<file path="src/rtl/instr_issuer_pkg.sv">
// Shared types and constants for the instruction issuer: instruction field layout,
// opcodes, idle word and FSM state encodings.
package instr_issuer_pkg;

    localparam int unsigned INSTR_W  = 16;
    localparam int unsigned OPC_W    = 3;
    localparam int unsigned REG_W    = 3;

    localparam int unsigned OPC_LSB  = 13;
    localparam int unsigned SRCA_LSB = 10;
    localparam int unsigned SRCB_LSB = 7;
    localparam int unsigned DEST_LSB = 4;

    localparam logic [OPC_W-1:0] OP_ADD = 3'b000;
    localparam logic [OPC_W-1:0] OP_SUB = 3'b001;
    localparam logic [OPC_W-1:0] OP_AND = 3'b010;
    localparam logic [OPC_W-1:0] OP_OR  = 3'b011;

    localparam logic [INSTR_W-1:0] IDLE_WORD = 16'h0000;

    typedef struct packed {
        logic [OPC_W-1:0] opcode;
        logic [REG_W-1:0] src_a;
        logic [REG_W-1:0] src_b;
        logic [REG_W-1:0] dest;
        logic [3:0]       unused;
    } instr_t;

    typedef enum logic [1:0] {
        ST_IDLE  = 2'b00,
        ST_ISSUE = 2'b01,
        ST_DRAIN = 2'b10,
        ST_DONE  = 2'b11
    } state_t;

endpackage

</file>
<file path="src/rtl/instr_issuer_ram.sv">
// Program buffer: DEPTH x INSTR_W, one synchronous write port, one asynchronous read port.
module instr_ram
    import instr_issuer_pkg::*;
#(
    parameter int unsigned DEPTH = 16,
    parameter int unsigned AW    = $clog2(DEPTH)
) (
    input  logic               clk,
    input  logic               we,
    input  logic [AW-1:0]      waddr,
    input  logic [INSTR_W-1:0] wdata,
    input  logic [AW-1:0]      raddr,
    output logic [INSTR_W-1:0] rdata_c
);

    logic [INSTR_W-1:0] mem [DEPTH];

    always_ff @(posedge clk) begin
        if (we) begin
            mem[waddr] <= wdata;
        end
    end

    assign rdata_c = mem[raddr];

endmodule

</file>
<file path="src/rtl/instr_issuer.sv">
// Issues a loaded program to a processor one word per cycle and accumulates the
// results that return RESULT_LAT edges after each issued instruction.
module instr_issuer
    import instr_issuer_pkg::*;
#(
    parameter int unsigned DEPTH      = 16,
    parameter int unsigned RESULT_LAT = 2
) (
    input  logic                             clk,
    input  logic                             reset,
    input  logic                             load_en,
    input  logic [$clog2(DEPTH)-1:0]         load_addr,
    input  logic [INSTR_W-1:0]               load_data,
    input  logic [$clog2(DEPTH+1)-1:0]       prog_len,
    input  logic                             start,
    input  logic                             hold,
    input  logic [7:0]                       result,
    output logic [INSTR_W-1:0]               instruction,
    output logic                             instr_valid,
    output logic                             busy,
    output logic                             done,
    output logic [7:0]                       last_result,
    output logic [7:0]                       result_sum,
    output logic [$clog2(DEPTH+1)-1:0]       result_count
);

    localparam int unsigned AW = $clog2(DEPTH);
    localparam int unsigned CW = $clog2(DEPTH + 1);
    localparam int unsigned TW = RESULT_LAT;

    state_t          state_q, state_d;
    logic [CW-1:0]   pc_q, pc_d;
    logic [CW-1:0]   len_q, len_d;
    logic [TW-1:0]   trk_q, trk_d;
    instr_t          instr_q, instr_d;
    logic            vld_q, vld_d;
    logic            busy_q, busy_d;
    logic            done_q, done_d;
    logic [7:0]      last_q, last_d;
    logic [7:0]      sum_q, sum_d;
    logic [CW-1:0]   cnt_q, cnt_d;

    logic [CW-1:0]      len_eff;
    logic               ram_we;
    logic [AW-1:0]      rd_addr;
    logic [INSTR_W-1:0] rd_data;

    assign len_eff = (prog_len > CW'(DEPTH)) ? CW'(DEPTH) : prog_len;

    instr_ram #(
        .DEPTH (DEPTH),
        .AW    (AW)
    ) u_ram (
        .clk     (clk),
        .we      (ram_we),
        .waddr   (load_addr),
        .wdata   (load_data),
        .raddr   (rd_addr),
        .rdata_c (rd_data)
    );

    // Next-state, issue and result-capture logic.
    always_comb begin
        state_d = state_q;
        pc_d    = pc_q;
        len_d   = len_q;
        instr_d = instr_t'(IDLE_WORD);
        vld_d   = 1'b0;
        last_d  = last_q;
        sum_d   = sum_q;
        cnt_d   = cnt_q;
        rd_addr = pc_q[AW-1:0];
        ram_we  = 1'b0;

        // Oldest tracking stage marks the cycle whose result is on the bus now.
        if (trk_q[TW-1]) begin
            last_d = result;
            sum_d  = sum_q + result;
            cnt_d  = cnt_q + CW'(1);
        end

        case (state_q)
            ST_IDLE: begin
                ram_we  = load_en;
                rd_addr = '0;
                if (start) begin
                    len_d  = len_eff;
                    last_d = '0;
                    sum_d  = '0;
                    cnt_d  = '0;
                    if (len_eff == '0) begin
                        state_d = ST_DONE;
                    end else begin
                        instr_d = instr_t'(rd_data);
                        vld_d   = 1'b1;
                        pc_d    = CW'(1);
                        state_d = (len_eff == CW'(1)) ? ST_DRAIN : ST_ISSUE;
                    end
                end
            end
            ST_ISSUE: begin
                if (!hold) begin
                    instr_d = instr_t'(rd_data);
                    vld_d   = 1'b1;
                    pc_d    = pc_q + CW'(1);
                    if (pc_q == len_q - CW'(1)) begin
                        state_d = ST_DRAIN;
                    end
                end
            end
            ST_DRAIN: begin
                if (trk_q == '0) begin
                    state_d = ST_DONE;
                end
            end
            ST_DONE: begin
                pc_d    = '0;
                state_d = ST_IDLE;
            end
            default: state_d = ST_IDLE;
        endcase

        trk_d  = (trk_q << 1) | TW'(vld_d);
        busy_d = (state_d == ST_ISSUE) || (state_d == ST_DRAIN);
        done_d = (state_d == ST_DONE);
    end

    always_ff @(posedge clk) begin
        if (!reset) begin
            state_q <= ST_IDLE;
            pc_q    <= '0;
            len_q   <= '0;
            trk_q   <= '0;
            instr_q <= instr_t'(IDLE_WORD);
            vld_q   <= 1'b0;
            busy_q  <= 1'b0;
            done_q  <= 1'b0;
            last_q  <= '0;
            sum_q   <= '0;
            cnt_q   <= '0;
        end else begin
            state_q <= state_d;
            pc_q    <= pc_d;
            len_q   <= len_d;
            trk_q   <= trk_d;
            instr_q <= instr_d;
            vld_q   <= vld_d;
            busy_q  <= busy_d;
            done_q  <= done_d;
            last_q  <= last_d;
            sum_q   <= sum_d;
            cnt_q   <= cnt_d;
        end
    end

    assign instruction  = instr_q;
    assign instr_valid  = vld_q;
    assign busy         = busy_q;
    assign done         = done_q;
    assign last_result  = last_q;
    assign result_sum   = sum_q;
    assign result_count = cnt_q;

endmodule

</file>
<file path="config.mk">
export PLATFORM = asap7
export DESIGN_NAME = instr_issuer
export DESIGN_NICKNAME = d
export VERILOG_FILES = /design/src/rtl/instr_issuer_pkg.sv /design/src/rtl/instr_issuer_ram.sv /design/src/rtl/instr_issuer.sv
export SDC_FILE = /design/constraint.sdc
export NUM_CORES = 1
export LEC_CHECK = 0
export BUFFER_PORTS_ARGS = -buffer_cell BUFx4_ASAP7_75t_R
export CORE_AREA = 1 1 20.5 20.7
export CORNER = BC
export CTS_CLUSTER_SIZE = 12
export DETAILED_ROUTE_END_ITERATION = 6
export DIE_AREA = 0 0 21.5 21.7
export PLACE_DENSITY = 0.8
export SYNTH_ARGS = -nofsm -noshare
export SYNTH_HDL_FRONTEND = slang
export SYNTH_SLANG_ARGS = --single-unit
</file>
<file path="constraint.sdc">
# times in ps, capacitances in fF
create_clock -name clk -period 200 [get_ports clk]
set_input_delay 20 -clock clk [delete_from_list [all_inputs] [get_ports clk]]
set_output_delay 20 -clock clk [all_outputs]
set_load 0.5 [all_outputs]
</file>
### Yosys cells after proc, flatten, opt, wreduce, memory -nomap -nowiden

Memories as Yosys holds them, arrays and structs flattened.
Cells that the tools add are included.

* add/subtract/negate cells: 4
* $lt $le $gt $ge: 1
* eq/ne operators: 11
* muxes and demuxes: 33
* bitwise gates (word level): 1
* reduce and logical (&&, ||, !) cells: 7

Operators by type and width (number)
* two-way mux 16 bit: 3
* two-way mux 8 bit: 6
* two-way mux 5 bit: 7
* case mux 16 bit (2 select lines): 1
* case mux 5 bit (3 select lines): 1
* two-way mux 2 bit: 6
* adder 5 x 1 -> 5 bit (second input constant): 2
* adder 8 bit: 1
* == test 2 bit (second input constant): 4
* case mux 2 bit (4 select lines): 1
* two-way mux 1 bit: 6
* != test 2 bit (second input constant): 3
* == test 5 x 1 -> 1 bit (second input constant): 1
* == test 5 bit: 1
* greater-than comparator 5 bit (second input constant): 1
* logical NOT 5 bit: 1
* subtractor 5 x 1 -> 5 bit (second input constant): 1
* == test 2 x 1 -> 1 bit (second input constant): 2
* logical NOT 2 bit: 2
* two-way mux 4 bit: 1
* AND reduction 4 bit: 1
* nonzero test 3 bit: 1
* bitwise OR 2 x 1 -> 2 bit: 1
* case mux 1 bit (2 select lines): 1
* other kinds (2): 2

* bits in registers: 54
* RAM bits: 256
* input port bits: 38
* output and inout bits: 40
* word-level logic and storage cells: 73
* memories: 1

Memories
* u_ram.mem: depth 16, bits a word 16, read ports 1, clocked after memory_dff 0, write ports 1, line instr_issuer_ram.sv:16 `logic [INSTR_W-1:0] mem [DEPTH];`

### Logic depth before layout (Yosys ltp)

* depth in word-level cells: 9
* gate-level depth with buffers: 9
* depth with buffers taken out: 9

### Hierarchy

A second synthesis with hierarchy kept.

* cell total of the unflattened synthesis: 1667
* area, all modules: 215.230 µm²

Modules (own cells, without submodules)
* instr_ram: instances 1, cells each 1350, area each 175.339 µm², seq. area each 74.650 µm²
* instr_issuer: instances 1, cells each 317, area each 39.891 µm², seq. area each 15.455 µm²

### Worst setup path before layout

No wires, ideal clock.

* path type: reg-to-reg
* start point: register sum_q[3], in the netlist result_sum[3]
* end point: register sum_q[7], in the netlist result_sum[7]
* arrival: 191.5 ps
* setup slack: -6.7 ps
* cell stages (with the launch flop): 8
* clock period less this slack: 206.7 ps
* cells stage by stage: DFFHQNx1 > XNOR2x2 > NAND2x1 > OR4x1 > AO32x1 > XOR2x2 > OR3x1 > AND3x2

* cells in the longest elaborated chain, start to end: 4

Ends and longest elaborated chain
* start: declaration: line instr_issuer.sv:40 `logic [7:0] sum_q, sum_d;`
* start signal: assignment: line instr_issuer.sv:151 `sum_q <= sum_d;`
* adder 8 bit *: line instr_issuer.sv:78 `sum_d = sum_q + result;`
* two-way mux 8 bit *: line instr_issuer.sv:76 `if (trk_q[TW-1]) begin`
* two-way mux 8 bit: line instr_issuer.sv:86 `if (start) begin`
* two-way mux 8 bit *: line instr_issuer.sv:82 `case (state_q)`

Every way passes the cells marked *; elsewhere a longest branch is shown, timed or not.
A chain may end at the register's enable or synchronous reset.

### Final worst setup path

* start point: register pc_q[0]
* end point: register instr_q (netlist bit instruction[4])

* cells in the longest elaborated chain, start to end: 5
* elaborated cells on any way between the ends: 6
* those cells by class: mux (5); memory (1)

Ends and longest elaborated chain
* start: declaration: line instr_issuer.sv:32 `logic [CW-1:0] pc_q, pc_d;`
* start signal: assignment: line instr_issuer.sv:143 `pc_q <= pc_d;`
* two-way mux 4 bit *: line instr_issuer.sv:82
* memory (16 x 16 bit) *
* two-way mux 16 bit: line instr_issuer.sv:91 `if (len_eff == '0) begin`
* two-way mux 16 bit: line instr_issuer.sv:86
* case mux 16 bit (2 select lines) *: line instr_issuer.sv:82
* end signal: assignment: line instr_issuer.sv:134 `instr_q <= instr_t'(IDLE_WORD);`
* end signal: assignment: line instr_issuer.sv:146 `instr_q <= instr_d;`
* end: declaration: line instr_issuer.sv:35 `instr_t instr_q, instr_d;`

Marked as above.

==> key figures <==
Detailed routing
  – WL/cell: 2.41 um
  – Drt via density: around 8
  – WL final: roughly 4.6 mm
  – Post-DRT Antenna Nets: 0
  – First DRT Iteration DRCs: approximately 320
  – Detailed Routing Iterations Pass 1: 4
  – # DRC: 0
  – Vias: between 15000 and 20000

Global route
  – Largest net degree at the start of global routing: 22
  – Vias in the first global route: 13600
  – GR Util M2: 0.266
  – First-pass GRT wire length: 7.00 mm
  – Routing usage on M4: 0.0226
  – GR Util M3: 0.243
  – Busiest grt layer: M2
  – Total gr overflow: 0
  – Overall routing resource usage: 0.114

Place
  – Dpl ws: -13.2 ps
  – Area after DPL: between 200 and 250 um2
  – Count of input and output buffers: 77
  – Placer Congestion: 0.567
  – Hpwl dp: 2.99 mm

Floorplanning
  – # rows: 72
  – Initial Util: 0.544
  – # IOs: 78
  – Core ar.: 378 um2
  – Die area: 467 um2
  – DIE WIDTH: 21.5 um
  – DIE HEIGHT: 21.7 um

Logic synthesis
  – Average size of a mapped cell: 0.133 um2
  – Syn nets: 1583
  – Synth warn: 1
  – Mapped Area: 206 um2
  – Distinct cells, synth: 39
  – FF+latch count, synth: 309
  – Mapped Cells: between 1500 and 2000
  – Sequential share of the synthesized area: 0.438

Finish
  – Synth-to-layout area growth: 18.6%
  – Share of post-route cells with drive strength above 1: 0.422
  – Fin util: 0.645
  – Net count, final: 1801
  – Post-route cell area: ~240 um2
  – Filler cell count: 1711
  – N_diodes: 0

Setup path
  – Max incr delay on CP: approximately 56 ps
  – Worst reg2reg path depth: 7
  – Worst Setup End Kind: flip-flop
  – Startpoint types: flip-flop
  – Worst endpoint data arrival time: 278 ps
  – Ordered list of cells on the worst path: INVx5 > BUFx6f > NAND2x1 > OA211x2 > AO221x1 > AO21x1 > AO32x2
  – Crit path max-delay cell type: DFFHQNx2
  – Setup Crit Path Kind: flip-flop to flip-flop
  – Reg-to-Reg End: instruction[4]
  – Worst setup path end: instruction[4]
  – Setup slack, reg-to-reg: -11 ps
  – Crit Path Max Fanout: 18
  – CP startpoint: pc_q[0]
  – RR Startpoint: pc_q[0]
  – Worst path required time: 267 ps

Timing
  – Final Max Slew Viols: 0
  – Final min period: 211 ps
  – Endpoints failing hold: 0
  – RSZ-0062 raised after global routing: yes
  – Worst Skew: between 4 and 5 ps
  – Period utilization: 1.05
  – Setup violations, final: 96
  – Worst setup margin: -10.7 ps
  – Max Fclk: 4750 MHz
  – Transition time of the tightest slew-check pin: around 72 ps
  – Slew headroom: 0.775

Pwr
  – Switching power of the nets: about 2.1 mW
  – Leakage: 166 nW
  – Cell Pwr Density: 31600 nW/um2
  – Maximum VDD drop: between 8 and 9 mV
  – Switching fraction of total power: 0.270
  – Clock network power share: 0.248
  – Comb pwr share: 0.262
  – Share of total power in sequential cells: 0.490
  – Cell-internal power: 5.62 mW

Outcome
  – Failing checks: setup timing
  – Status: finished with violations

Clocking
  – Clock transition at path regs: approximately 13 ps
  – Num CTS Buffers: 37
  – Root Driver: BUFx4
  – Clk Latency, worst-skew pair: 72 ps
  – CTS sink count: 309
  – Clk buf depth: 3
  – Htree depth: 2
  – CTS tree: done

Hold path
  – HP Class: primary input to flip-flop
  – Hold Path Depth: 5

Run
  – Max_cap viols: 0
worst min-delay path by stage:
stage | to | startpoint
floorplan | busy | reset
global placement | u_ram.mem[6][4] | u_ram.mem[6][4]
detailed placement | u_ram.mem[6][1] | u_ram.mem[6][1]
CTS | u_ram.mem[10][9] | load_data[9]
global route | last_result[1] | result[1]
finish | u_ram.mem[10][0] | load_data[0]
synth_stat cells (all sizes together):
| cell type | number | area share |
|---|---|---|
| BUF | 128 | 0.049 |
| NAND2 | 208 | 0.089 |
| OA222 | 35 | 0.030 |
| OA21 | 139 | 0.069 |
| FA | 1 | 0.00099 |
| AOI211 | 1 | 0.00085 |
| DFFHQN | 309 | 0.44 |
| OR5 | 2 | 0.0011 |
| AO221 | 17 | 0.012 |
| OR4 | 4 | 0.0020 |
| MAJ | 3 | 0.0019 |
| OR2 | 1 | 0.00043 |
| AND2 | 91 | 0.039 |
| NOR2 | 122 | 0.052 |
| AO21 | 210 | 0.089 |
| AOI21 | 3 | 0.0017 |
| OA211 | 21 | 0.012 |
| AO32 | 32 | 0.019 |
| AOI22 | 1 | 0.00071 |
| OAI21 | 6 | 0.0034 |
| XNOR2 | 15 | 0.012 |
| AND3 | 35 | 0.017 |
| OAI22 | 32 | 0.023 |
| OR3 | 15 | 0.0065 |
| AND4 | 8 | 0.0040 |
| INV | 97 | 0.021 |
| AO22 | 2 | 0.0013 |
| AND5 | 1 | 0.00057 |
| XOR2 | 5 | 0.0039 |
power groups by stage:
stage / clock network, mW / registers, mW / logic, mW
floorplan: 0 / 3.76 / 1.64
global placement: 0 / 3.80 / 1.86
detailed placement: 0 / 3.80 / 1.88
CTS: 1.91 / 3.74 / 1.94
global route: 1.98 / 3.80 / 2.10
finish: 1.91 / 3.77 / 2.02
state kept, by name, indices dropped and copies added (netlist names), 2 cells and up:
signal	cells
instruction	16
last_result	8
len_q	5
pc_q	5
result_count	5
result_sum	8
state_q	2
trk_q	2
u_ram.mem	256
layout by cell type, fill, tap and decap left out, types with 65 or more instances in the layout:
cell / n
BUFx2: 96
BUFx4: 82
OA21x2: 140
AO21x1: 209
AND2x2: 86
BUFx3: 65
NOR2x1: 109
NAND2x1: 181
INVx1: 93
DFFHQNx1: 305
per-stage QoR:
step	TNS [ps]	instances	power, mW	hold WS [ps]
after global placement	-400	1755	5.66	44.0
final	-465	1929	7.69	2.68
after global routing	-833	1929	7.88	0.339
after detailed placement	-664	1755	5.68	44.0
after floorplan	-9.72	1544	5.40	19.5
after CTS	-238	1905	7.59	0.0673
kinds of logic (layout without fill, tap and decap cells):
group	count (synthesis)	in the layout	synth area share
AOI/OAI and AO/OA	499	500	0.262
and+or+nand+nor	487	489	0.211
DFF	309	309	0.438
buffers and inverters	225	463	0.0702
xor gates and xnor gates	20	20	0.0156
adders and majority gates	4	4	0.00291
critical path, delay by kind of cell, from the launching register on:
kind | cells | cell delay [ps]
AO/OA/AOI/OAI | 4 | 91
buffers and inverters | 2 | 43
flip-flops | 1 | 56
AND/OR/NAND/NOR | 1 | 7
area by class of cell:
class / instances / area [um2] / area share
Inverter: 97 / 4.36 / 0.0179
Clock buffer: 60 / 8.73 / 0.0358
Sequential cell: 309 / 90.2 / 0.370
Multi-Input combinational cell: 1013 / 104 / 0.428
Tap cell: 144 / 4.20 / 0.0172
Clock inverter: 2 / 0.146 / 0.000598
Timing Repair Buffer: 304 / 31.9 / 0.131
timing repair:
| item | 4_1_cts | 5_1_grt |
|---|---|---|
| pin swaps | 28 | 28 |
| hold buffers | 73 | 5 |
| endpoints found under the setup margin | 122 | 217 |
| gates cloned | 10 | 10 |
| setup buffers | 5 | 9 |
| gates resized for setup | 45 | 73 |
| hold endpoints to repair | 284 | 5 |
layer usage:
metal  wire length, um  part of all wire
M2                1640              0.35
M3                2360              0.51
M4                 539              0.12
M5                 107             0.023
M6                   0                 0
M7                   0                 0
No activity file was read; power rests on OpenSTA's default activity.
